--- src/rtl/rx_ltssm_exit_evaluator_if.sv ---
// Bundle of all request, lane and result signals between the main LTSSM and
// the RX exit-condition evaluator.
//   master : LTSSM side; drives start/abort/substate, the lane mask, the
//            per-lane ordered-set pulses, electrical idle and timer expiry,
//            and receives the result and timer controls.
//   slave  : evaluator side (rx_ltssm_exit_evaluator).
interface rx_ltssm_exit_evaluator_if #(
  parameter int MAXLANES = 16
);
  logic                start;
  logic                abort;
  logic [3:0]          substate;
  logic [MAXLANES-1:0] activeLanes;
  logic [MAXLANES-1:0] osValid;
  logic                rxElectricalIdle;
  logic                timeOut;

  logic                busy;
  logic                finish;
  logic                pass;
  logic [3:0]          exitTo;
  logic [2:0]          timeToWait;
  logic                startTimer;
  logic                enableTimer;
  logic [MAXLANES-1:0] osCheckerEnable;

  modport master (
    output start, abort, substate, activeLanes, osValid, rxElectricalIdle, timeOut,
    input  busy, finish, pass, exitTo, timeToWait, startTimer, enableTimer, osCheckerEnable
  );

  modport slave (
    input  start, abort, substate, activeLanes, osValid, rxElectricalIdle, timeOut,
    output busy, finish, pass, exitTo, timeToWait, startTimer, enableTimer, osCheckerEnable
  );
endinterface

--- src/rtl/rx_ltssm_exit_evaluator.sv ---
// RX-side exit-condition evaluator for the PCIe LTSSM.
// On start it arms the external state timer, counts qualifying ordered sets
// on every lane of the latched mask with saturating counters, and reports
// pass/fail plus the next substate with a one-cycle finish pulse.
// Ports:
//   clk   : rising-edge clock
//   reset : asynchronous, active-low; clears all state and outputs
//   bus   : slave modport carrying start/abort/substate, lane mask,
//           osValid, rxElectricalIdle, timeOut in and busy/finish/pass/
//           exitTo/timer controls/osCheckerEnable out (all registered)
module rx_ltssm_exit_evaluator #(
  parameter int MAXLANES = 16,
  parameter int CNTW     = 4
) (
  input  logic                      clk,
  input  logic                      reset,
  rx_ltssm_exit_evaluator_if.slave  bus
);

  // Comparison width wide enough for both the counter and the 4-bit REQ.
  localparam int CMPW = (CNTW > 4) ? CNTW : 4;

  typedef enum logic [1:0] {IDLE, ARM, COUNT, DONE} state_t;

  state_t              state, state_d;
  logic [3:0]          sub_q, sub_d;
  logic [3:0]          req_q, req_d;
  logic [MAXLANES-1:0] mask_q, mask_d;
  logic [CNTW-1:0]     cnt [MAXLANES];
  logic [CNTW-1:0]     cnt_inc [MAXLANES];
  logic [CNTW-1:0]     cnt_d [MAXLANES];

  logic                busy_q, busy_d;
  logic                finish_q, finish_d;
  logic                pass_q, pass_d;
  logic [3:0]          exit_q, exit_d;
  logic [2:0]          ttw_q, ttw_d;
  logic                start_tmr_q, start_tmr_d;
  logic                en_tmr_q, en_tmr_d;
  logic [MAXLANES-1:0] osce_q, osce_d;

  logic met, met_next, success;

  // Required ordered-set count for each evaluated substate.
  function automatic logic [3:0] req_of(input logic [3:0] s);
    case (s)
      4'd2, 4'd3, 4'd8:                    req_of = 4'd8;
      4'd4, 4'd5, 4'd6, 4'd7, 4'd9:        req_of = 4'd2;
      default:                             req_of = 4'd0;
    endcase
  endfunction

  // Timer code: 0=0ms, 1=12ms, 2=24ms, 3=48ms, 4=2ms.
  function automatic logic [2:0] timer_of(input logic [3:0] s);
    case (s)
      4'd0:                                timer_of = 3'd1;
      4'd3:                                timer_of = 3'd3;
      4'd6, 4'd9:                          timer_of = 3'd4;
      4'd2, 4'd4, 4'd5, 4'd7, 4'd8:        timer_of = 3'd2;
      default:                             timer_of = 3'd0;
    endcase
  endfunction

  // Saturating increment of masked lanes, only while counting.
  always_comb begin
    cnt_inc = cnt;
    for (int i = 0; i < MAXLANES; i++) begin
      if (state == COUNT && mask_q[i] && bus.osValid[i] && cnt[i] != {CNTW{1'b1}})
        cnt_inc[i] = cnt[i] + CNTW'(1);
    end
  end

  // met uses the registered counters. met_next looks at this cycle's pulses
  // so that a pulse landing together with timeOut is not reported as a fail;
  // the pass is then reported one cycle later from the registered count.
  always_comb begin
    met      = (mask_q != '0) || (req_q == 4'd0);
    met_next = (mask_q != '0) || (req_q == 4'd0);
    for (int i = 0; i < MAXLANES; i++) begin
      if (mask_q[i]) begin
        if (CMPW'(cnt[i]) < CMPW'(req_q))     met      = 1'b0;
        if (CMPW'(cnt_inc[i]) < CMPW'(req_q)) met_next = 1'b0;
      end
    end
    case (sub_q)
      4'd0:    success = !bus.rxElectricalIdle || bus.timeOut;
      4'd1:    success = bus.timeOut;
      default: success = met;
    endcase
  end

  // Next state and next registered outputs; abort overrides everything.
  always_comb begin
    state_d     = state;
    sub_d       = sub_q;
    req_d       = req_q;
    mask_d      = mask_q;
    cnt_d       = cnt_inc;
    finish_d    = 1'b0;
    pass_d      = pass_q;
    exit_d      = exit_q;
    ttw_d       = ttw_q;
    start_tmr_d = 1'b0;
    en_tmr_d    = 1'b0;
    osce_d      = '0;

    case (state)
      IDLE: begin
        if (bus.start) begin
          if (bus.substate <= 4'd9) begin
            state_d     = ARM;
            sub_d       = bus.substate;
            req_d       = req_of(bus.substate);
            ttw_d       = timer_of(bus.substate);
            start_tmr_d = 1'b1;
            en_tmr_d    = 1'b1;
          end else begin
            state_d  = DONE;
            finish_d = 1'b1;
            pass_d   = 1'b1;
            exit_d   = bus.substate;
            ttw_d    = 3'd0;
          end
        end
      end
      ARM: begin
        state_d  = COUNT;
        mask_d   = bus.activeLanes;
        en_tmr_d = 1'b1;
        osce_d   = bus.activeLanes;
        for (int i = 0; i < MAXLANES; i++) cnt_d[i] = '0;
      end
      COUNT: begin
        if (success) begin
          state_d  = DONE;
          finish_d = 1'b1;
          pass_d   = 1'b1;
          exit_d   = sub_q + 4'd1;
          ttw_d    = 3'd0;
        end else if (bus.timeOut && !met_next) begin
          state_d  = DONE;
          finish_d = 1'b1;
          pass_d   = 1'b0;
          exit_d   = 4'd0;
          ttw_d    = 3'd0;
        end else begin
          en_tmr_d = 1'b1;
          osce_d   = mask_q;
        end
      end
      DONE: begin
        state_d = IDLE;
      end
      default: state_d = IDLE;
    endcase

    if (bus.abort) begin
      state_d     = IDLE;
      finish_d    = 1'b0;
      pass_d      = pass_q;
      exit_d      = exit_q;
      ttw_d       = 3'd0;
      start_tmr_d = 1'b0;
      en_tmr_d    = 1'b0;
      osce_d      = '0;
      for (int i = 0; i < MAXLANES; i++) cnt_d[i] = '0;
    end

    busy_d = (state_d != IDLE);
  end

  always_ff @(posedge clk or negedge reset) begin
    if (!reset) begin
      state <= IDLE;
    end else begin
      state <= state_d;
    end
  end

  always_ff @(posedge clk or negedge reset) begin
    if (!reset) begin
      sub_q       <= '0;
      req_q       <= '0;
      mask_q      <= '0;
      busy_q      <= 1'b0;
      finish_q    <= 1'b0;
      pass_q      <= 1'b0;
      exit_q      <= '0;
      ttw_q       <= '0;
      start_tmr_q <= 1'b0;
      en_tmr_q    <= 1'b0;
      osce_q      <= '0;
      for (int i = 0; i < MAXLANES; i++) cnt[i] <= '0;
    end else begin
      sub_q       <= sub_d;
      req_q       <= req_d;
      mask_q      <= mask_d;
      busy_q      <= busy_d;
      finish_q    <= finish_d;
      pass_q      <= pass_d;
      exit_q      <= exit_d;
      ttw_q       <= ttw_d;
      start_tmr_q <= start_tmr_d;
      en_tmr_q    <= en_tmr_d;
      osce_q      <= osce_d;
      for (int i = 0; i < MAXLANES; i++) cnt[i] <= cnt_d[i];
    end
  end

  assign bus.busy            = busy_q;
  assign bus.finish          = finish_q;
  assign bus.pass            = pass_q;
  assign bus.exitTo          = exit_q;
  assign bus.timeToWait      = ttw_q;
  assign bus.startTimer      = start_tmr_q;
  assign bus.enableTimer     = en_tmr_q;
  assign bus.osCheckerEnable = osce_q;

endmodule

--- src/flat_wrapper.sv ---
// flat-port wrapper written by rule: the top's interface ports become plain ports
module rx_ltssm_exit_evaluator_flat 
#(
  parameter int MAXLANES = 16,
  parameter int CNTW     = 4
)
  (clk, reset, bus_start, bus_abort, bus_substate, bus_activeLanes, bus_osValid, bus_rxElectricalIdle, bus_timeOut, bus_busy, bus_finish, bus_pass, bus_exitTo, bus_timeToWait, bus_startTimer, bus_enableTimer, bus_osCheckerEnable);
  rx_ltssm_exit_evaluator_if #(.MAXLANES(MAXLANES)) bus_i ();
  input  logic clk;
  input  logic reset;
  input wire logic [$bits(bus_i.start)-1:0] bus_start;
  input wire logic [$bits(bus_i.abort)-1:0] bus_abort;
  input wire logic [$bits(bus_i.substate)-1:0] bus_substate;
  input wire logic [$bits(bus_i.activeLanes)-1:0] bus_activeLanes;
  input wire logic [$bits(bus_i.osValid)-1:0] bus_osValid;
  input wire logic [$bits(bus_i.rxElectricalIdle)-1:0] bus_rxElectricalIdle;
  input wire logic [$bits(bus_i.timeOut)-1:0] bus_timeOut;
  output wire logic [$bits(bus_i.busy)-1:0] bus_busy;
  output wire logic [$bits(bus_i.finish)-1:0] bus_finish;
  output wire logic [$bits(bus_i.pass)-1:0] bus_pass;
  output wire logic [$bits(bus_i.exitTo)-1:0] bus_exitTo;
  output wire logic [$bits(bus_i.timeToWait)-1:0] bus_timeToWait;
  output wire logic [$bits(bus_i.startTimer)-1:0] bus_startTimer;
  output wire logic [$bits(bus_i.enableTimer)-1:0] bus_enableTimer;
  output wire logic [$bits(bus_i.osCheckerEnable)-1:0] bus_osCheckerEnable;
  assign bus_i.start = bus_start;
  assign bus_i.abort = bus_abort;
  assign bus_i.substate = bus_substate;
  assign bus_i.activeLanes = bus_activeLanes;
  assign bus_i.osValid = bus_osValid;
  assign bus_i.rxElectricalIdle = bus_rxElectricalIdle;
  assign bus_i.timeOut = bus_timeOut;
  assign bus_busy = bus_i.busy;
  assign bus_finish = bus_i.finish;
  assign bus_pass = bus_i.pass;
  assign bus_exitTo = bus_i.exitTo;
  assign bus_timeToWait = bus_i.timeToWait;
  assign bus_startTimer = bus_i.startTimer;
  assign bus_enableTimer = bus_i.enableTimer;
  assign bus_osCheckerEnable = bus_i.osCheckerEnable;
  rx_ltssm_exit_evaluator #(.MAXLANES(MAXLANES), .CNTW(CNTW)) u_core (.clk(clk), .reset(reset), .bus(bus_i));
endmodule
--- config.mk ---
export PLATFORM = ihp-sg13g2
export DESIGN_NAME = rx_ltssm_exit_evaluator_flat
export DESIGN_NICKNAME = d
export VERILOG_FILES = /design/src/rtl/rx_ltssm_exit_evaluator_if.sv /design/src/rtl/rx_ltssm_exit_evaluator.sv /design/src/flat_wrapper.sv
export SDC_FILE = /design/constraint.sdc
export NUM_CORES = 1
export LEC_CHECK = 0
export BUFFER_PORTS_ARGS = -buffer_cell sg13g2_buf_4
export CAP_MARGIN = 40
export CELL_PAD_IN_SITES_DETAIL_PLACEMENT = 0
export CELL_PAD_IN_SITES_GLOBAL_PLACEMENT = 1
export CORE_MARGIN = 22
export CORE_UTILIZATION = 48
export CTS_CLUSTER_DIAMETER = 30
export CTS_CLUSTER_SIZE = 7
export DETAILED_ROUTE_END_ITERATION = 7
export MAX_ROUTING_LAYER = Metal4
export PLACE_DENSITY_LB_ADDON = 0.1
export SETUP_SLACK_MARGIN = 0.02
export SLEW_MARGIN = 20
export SYNTH_ARGS = -nofsm -noshare
export SYNTH_HDL_FRONTEND = slang
export SYNTH_SLANG_ARGS = --single-unit
--- constraint.sdc ---
create_clock -name clk -period 2.75 [get_ports clk]
set_input_delay 0.1375 -clock clk [delete_from_list [all_inputs] [get_ports clk]]
set_output_delay 0.1375 -clock clk [all_outputs]
set_load 0.03 [all_outputs]
==> impl_metrics.toml, run 1 <==
[timing]
fmax_ghz = 0.401
hold_viol = 0
fin_skew_ns = 0.0163
rsz0062_at_grt = "no"
drv_fanout = 1
slew_headroom_pct = 84.8
finalMaxSlewViolations = 0
setup_viol = 0
period_minus_slack_ns = 2.49
finalSetupTns_ns = 0
finalCritPeriodShare_pct = 90.6
worst_pin_slew_ns = 0.380

[synth]
ys_top_cells_by_area = "dfrbpq_1, a21oi_1, buf_1"
yosysUniqueCellTypes = 32
synthFlopType = "dfrbpq_1"
synth_area_leader_cell = "dfrbpq_1"
syn_area_um2 = 12500
syn_inst = 821
yosysMostFrequentCell = "dfrbpq_1"
synth-seq-cells = 116
yosysTopAreaCellShare_pct = 45.4
ys_warn_count = 1
synth_area_per_cell_um2 = 15.3
ys_seq_area_share_pct = 45.4
synth_fp_nets = 863
synthTopCellsByCount = "dfrbpq_1, buf_1, a21oi_1"

[floorplanning]
ioPinCount = 70
tap-cell-count = 0
die_h_um = 206
core_um2 = 25600
die_x_um = 206
start_util_pct = 48.9
rows = 42
die_area_um2 = 42300

[setup_path]
crit_buf_inv = 3
cp.arrival_ns = 2.74
critPathKind = "register to register"
cp_max_fo = 8
critical_path.slowest_cell = "nand4_1"
crit_path_start_kind = "register"
required_ns = 3.00
startpoint = "u_core.state[1]$_DFF_PN0_"
critical_path.max_stage_delay_ns = 0.27
critical-path-top-delay-family = "simple AND/OR/NAND/NOR gates"
end_kind = "register"
rr_startpoint = "u_core.state[1]$_DFF_PN0_"
crit_chain = "nor2b_2, buf_2, buf_2, nand4_1, a22oi_1, nand4_1, or4_1, nor4_2, a21oi_2, nor4_2, buf_1, a21o_1"

[placement]
dp_cells = 884
port_buffers = 69
gp_congestion = 0.654
dp_hpwl_um = 22300
place_area_um2 = 13400

[routing]
drc = 0
firstDrtPassIters = 4
ant_nets = 0
avgViaCountPerCell = 6.75
first_iter_violations = 382
wirelength_um = 29300
wl_per_cell_um = 30.1
vias = 6583

[layout]
layout.cells.non_filler = 975
drive_gt1_share_pct = 13.1
area_delta_synth_final_pct = 23.5
final_area_um2 = 15500
fillers = 1340
final_core_util_pct = 60.4
n_antenna_cell = 0
final_nets = 1007

[grt]
gr-total-overflow = 0
antenna_found_initial = 0
grt_pass1_wl_um = 45700
gr-usage-all-layers_pct = 13.0
grt_pass1_vias = 6696
grt_max_degree = 17

[worst_hold_path]
hold_path.class = "input port to register"
worstHoldStart = "bus_osValid[15]"

[clock_network]
clk_pin_slew_worst_paths_ns = 0.02
clock-root-buffer = "buf_8"
cts.sinks = 116
cts_tree = "built"
clockBufferDepth = 3
htree_levels = 5
insertion_delay_ns = 0.38
cts_buffers = 49
postCtsSetupBuffers = 0

[power]
p_leak_nw = 741
totalPowerFinal_mw = 6.01
peakVddDrop_uv = 10800
power_density_nw_per_um2 = 388

[status]
outcome = "complete, but fails checks"
violations = "max-fanout violations"

[job]
drv_cap = 0
[metrics by stage]
stage | hold slack (ns) | worst slack [ns]
after detailed placement | 0.308 | 0.293
final | 0.0450 | 0.258
after global routing | 0.0310 | 0.102
after CTS | 0.0261 | 0.284
after global placement | 0.306 | 0.387
after floorplan | 0.235 | 0.675
[registers in the layout (all words and copies together), names as in the netlist]
register,cells
u_core.bus.busy,1
u_core.bus.enableTimer,1
u_core.bus.exitTo,4
u_core.bus.finish,1
u_core.bus.osCheckerEnable,16
u_core.bus.pass,1
u_core.bus.startTimer,1
u_core.bus.timeToWait,3
u_core.cnt,64
u_core.mask_q,16
u_core.req_q,2
u_core.state,2
u_core.sub_q,4
[repair_timing]
item	in CTS	in global routing
hold buffers	30	0
gates resized for setup	0	0
endpoints found under the hold margin	47	0
[power breakdown]
group	total, mW	switching (mW)	internal [mW]
combinational	0.896	0.499	0.397
clock	2.43	0.692	1.73
sequential	2.68	0.165	2.52
total	6.01	1.36	4.65
[worst paths after layout]
kind | to | slack [ns] | depth (start not counted)
setup / recovery | u_core.bus.osCheckerEnable[8]$_DFF_PN0_ | 0.26 | 12
hold / removal | u_core.cnt[0]$_DFFE_PN0P_ | 0.05 | 4
setup reg to reg | u_core.bus.osCheckerEnable[8]$_DFF_PN0_ | 0.26 | 12
hold reg to reg | u_core.sub_q[3]$_DFFE_PN0P_ | 0.31 | 2
max in group asynchronous | u_core.cnt[10]$_DFF_PN0_ | 1.61 | 5
min in group asynchronous | u_core.bus.finish$_DFF_PN0_ | 0.37 | 2
[cell type report]
class | instances | area [um^2] | area share, %
Multi-Input combinational cell | 582 | 5940 | 38.4
Clock inverter | 12 | 65.3 | 0.422
Timing Repair Buffer | 173 | 2040 | 13.2
Clock buffer | 49 | 1500 | 9.72
Sequential cell | 116 | 5680 | 36.7
Inverter | 43 | 234 | 1.51
[worst min-delay path: stages]
cell and delay, ns:
buf_4 0.06, nand3_1 0.05, or2_1 0.07, a21oi_1 0.05
[per-layer routing]
| metal | up-vias | share of wire (%) | global-route usage (%) | routed length (um) |
|---|---|---|---|---|
| Metal5 | - | 0 | - | 0 |
| Metal1 | 3286 | - | - | - |
| Metal2 | 3109 | 53 | 24.1 | 15600 |
| Metal4 | 0 | 3.7 | 0.136 | 1080 |
| Metal3 | 188 | 43 | 14.4 | 12600 |
[layout by cell type (no fill, tap or decap), drive strengths merged, types with 12 or more instances in the layout]
master       instances
and3                19
nand4               36
o21ai               36
and4                25
nor4                15
a22oi               18
nand2               48
and2                35
a21o                28
nor2                57
mux2                28
nand2b              17
buf                192
or2                 12
a21oi               67
nand3               49
dlygate4sd3         30
nor2b               30
dfrbpq             116
inv                 55
nor3                33
[cell families (layout without fill, tap and decap cells)]
group | after synthesis | count (layout) | share of synthesized area (%)
multiplexers | 28 | 28 | 4.06
AND/OR/NAND/NOR | 393 | 393 | 30.1
XOR/XNOR | 4 | 4 | 0.463
flip-flops | 116 | 116 | 45.4
AO/OA/AOI/OAI | 157 | 157 | 12.8
buffers and inverters | 123 | 277 | 7.21
Power figures use the tool's default switching activity.
==> inputs of run 2 (changes only) <==
--- a/config.mk
+++ b/config.mk
@@ -16,6 +16,7 @@
 export DETAILED_ROUTE_END_ITERATION = 7
 export MAX_ROUTING_LAYER = Metal4
 export PLACE_DENSITY_LB_ADDON = 0.1
+export RECOVER_POWER = 25
 export SETUP_SLACK_MARGIN = 0.02
 export SLEW_MARGIN = 20
 export SYNTH_ARGS = -nofsm -noshare
==> run 2 against run 1 <==
- the flow still finishes with violations (max-fanout violations)
- highest routed layer unchanged
- critical path type unchanged
- critical path depth did not move
- design area fell by 0.94%
- clock power barely moved
- final cell count did not move
- worst hold slack got worse by 0.0015 ns
==> impl_metrics.toml, run 2 (synthesis gave the netlist of run 1 again) <==
[grt]
gr-usage-all-layers_pct = 13.0
grt_max_degree = 17
gr-total-overflow = 0
grt_pass1_vias = 6696
antenna_found_initial = 0
grt_pass1_wl_um = 45700

[setup_path]
crit_path_start_kind = "register"
cp.arrival_ns = 2.73
required_ns = 3.00
cp_max_fo = 8
critPathKind = "register to register"
end_kind = "register"
ff2ff_path_depth = 12

[routing]
wl_per_cell_um = 30.1
vias = 6600
avgViaCountPerCell = 6.77
drc = 0
ant_nets = 0
firstDrtPassIters = 4
first_iter_violations = 417
wirelength_um = 29300

[layout]
largest_register_ffs = 64
layout.cells.non_filler = 975
mostFrequentLayoutCells = "dfrbpq_1, buf_1, a21oi_1"
top_register = "u_core.cnt"
n_antenna_cell = 0
layout_commonest_cell = "dfrbpq_1"
final_nets = 1007
area_delta_synth_final_pct = 22.3
drive_gt1_share_pct = 11.1

[floorplanning]
die_x_um = 206
start_util_pct = 48.9
die_h_um = 206
tap-cell-count = 0
core_um2 = 25600
die_area_um2 = 42300
rows = 42
ioPinCount = 70

[placement]
dp_hpwl_um = 22300
dp_cells = 884
port_buffers = 69
gp_congestion = 0.654

[timing]
fin_hold_ws_ns = 0.0435
slew_headroom_pct = 85.5
period_minus_slack_ns = 2.48
fin_skew_ns = 0.0173
rsz0062_at_grt = "no"
drv_fanout = 1
finalCritPeriodShare_pct = 90.3
finalSetupTns_ns = 0
hold_viol = 0
worst_pin_slew_ns = 0.362
fmax_ghz = 0.403
finalMaxSlewViolations = 0
setup_viol = 0

[clock_network]
clk_pin_slew_worst_paths_ns = 0.02
clock-root-buffer = "buf_8"
clockBufferDepth = 3
cts_tree = "built"
cts.repair.resized = 0
insertion_delay_ns = 0.38
postCtsSetupBuffers = 0
cts.sinks = 116
hold_buffers = 30
cts_buffers = 49
htree_levels = 5

[status]
outcome = "complete, but fails checks"
violations = "max-fanout violations"

[worst_hold_path]
hold_path.class = "input port to register"
hold_depth = 4

[power]
power_density_nw_per_um2 = 391
p_leak_nw = 745
peakVddDrop_uv = 10800

[job]
drv_cap = 0
==> run 2: metal layers <==
metal | up-vias | GRT usage, % | wire length [um] | part of all wire (%)
Metal3 | 185 | 14.4 | 12600 | 43
Metal5 | - | - | 0 | 0
Metal2 | 3126 | 24.1 | 15600 | 53
Metal1 | 3289 | - | - | -
Metal4 | 0 | 0.136 | 1070 | 3.7
==> run 2: power by group <==
group          internal (mW)  switching (mW)
clock network           1.73           0.693
logic                  0.379           0.496
registers               2.52           0.164
total                   4.63            1.35
==> run 2: worst max-delay path, cell delays in order, from the launching register on <==
cell,delay [ns]
dfrbpq_1,0.25
nor2b_2,0.16
buf_2,0.14
buf_2,0.15
and4_1,0.27
nand2b_1,0.13
nand4_1,0.11
or4_1,0.23
nor4_2,0.16
a21oi_2,0.20
nor4_2,0.21
buf_1,0.21
a21o_1,0.15
==> run 2: layout make-up <==
| type | instances | area, um^2 |
|---|---|---|
| fillers | 1354 | 10300 |
| multi-input cells | 582 | 5940 |
| flip-flops and latches | 116 | 5680 |
| repair buffers | 173 | 1890 |
| clock buffers | 49 | 1500 |
| inverters | 43 | 234 |
| clock inverters | 12 | 65.3 |
==> run 2: final timing paths <==
| check | endpoint | slack, ns | startpoint |
|---|---|---|---|
| worst max-delay path | u_core.bus.osCheckerEnable[8]$_DFF_PN0_ | 0.27 | u_core.state[1]$_DFF_PN0_ |
| worst min-delay path | u_core.cnt[0]$_DFFE_PN0P_ | 0.04 | bus_osValid[15] |
| worst max register to register | u_core.bus.osCheckerEnable[8]$_DFF_PN0_ | 0.27 | u_core.state[1]$_DFF_PN0_ |
| worst min register to register | u_core.sub_q[3]$_DFFE_PN0P_ | 0.31 | u_core.sub_q[3]$_DFFE_PN0P_ |
| max in group asynchronous | u_core.cnt[10]$_DFF_PN0_ | 1.48 | reset |
| min in group asynchronous | u_core.bus.finish$_DFF_PN0_ | 0.50 | reset |
==> run 2: stage by stage <==
step | power (mW) | cell area (um^2) | utilization (%) | worst slack (ns)
2_1_floorplan | 3.20 | 12500 | - | 0.675
3_3_place_gp | 3.55 | 13400 | 52.4 | 0.387
3_5_place_dp | 3.56 | 13400 | 52.4 | 0.293
4_1_cts | 6.02 | 15500 | 60.4 | 0.284
5_1_grt | 6.19 | 15300 | 59.8 | 0.102
6_report | 5.98 | 15300 | 59.8 | 0.268
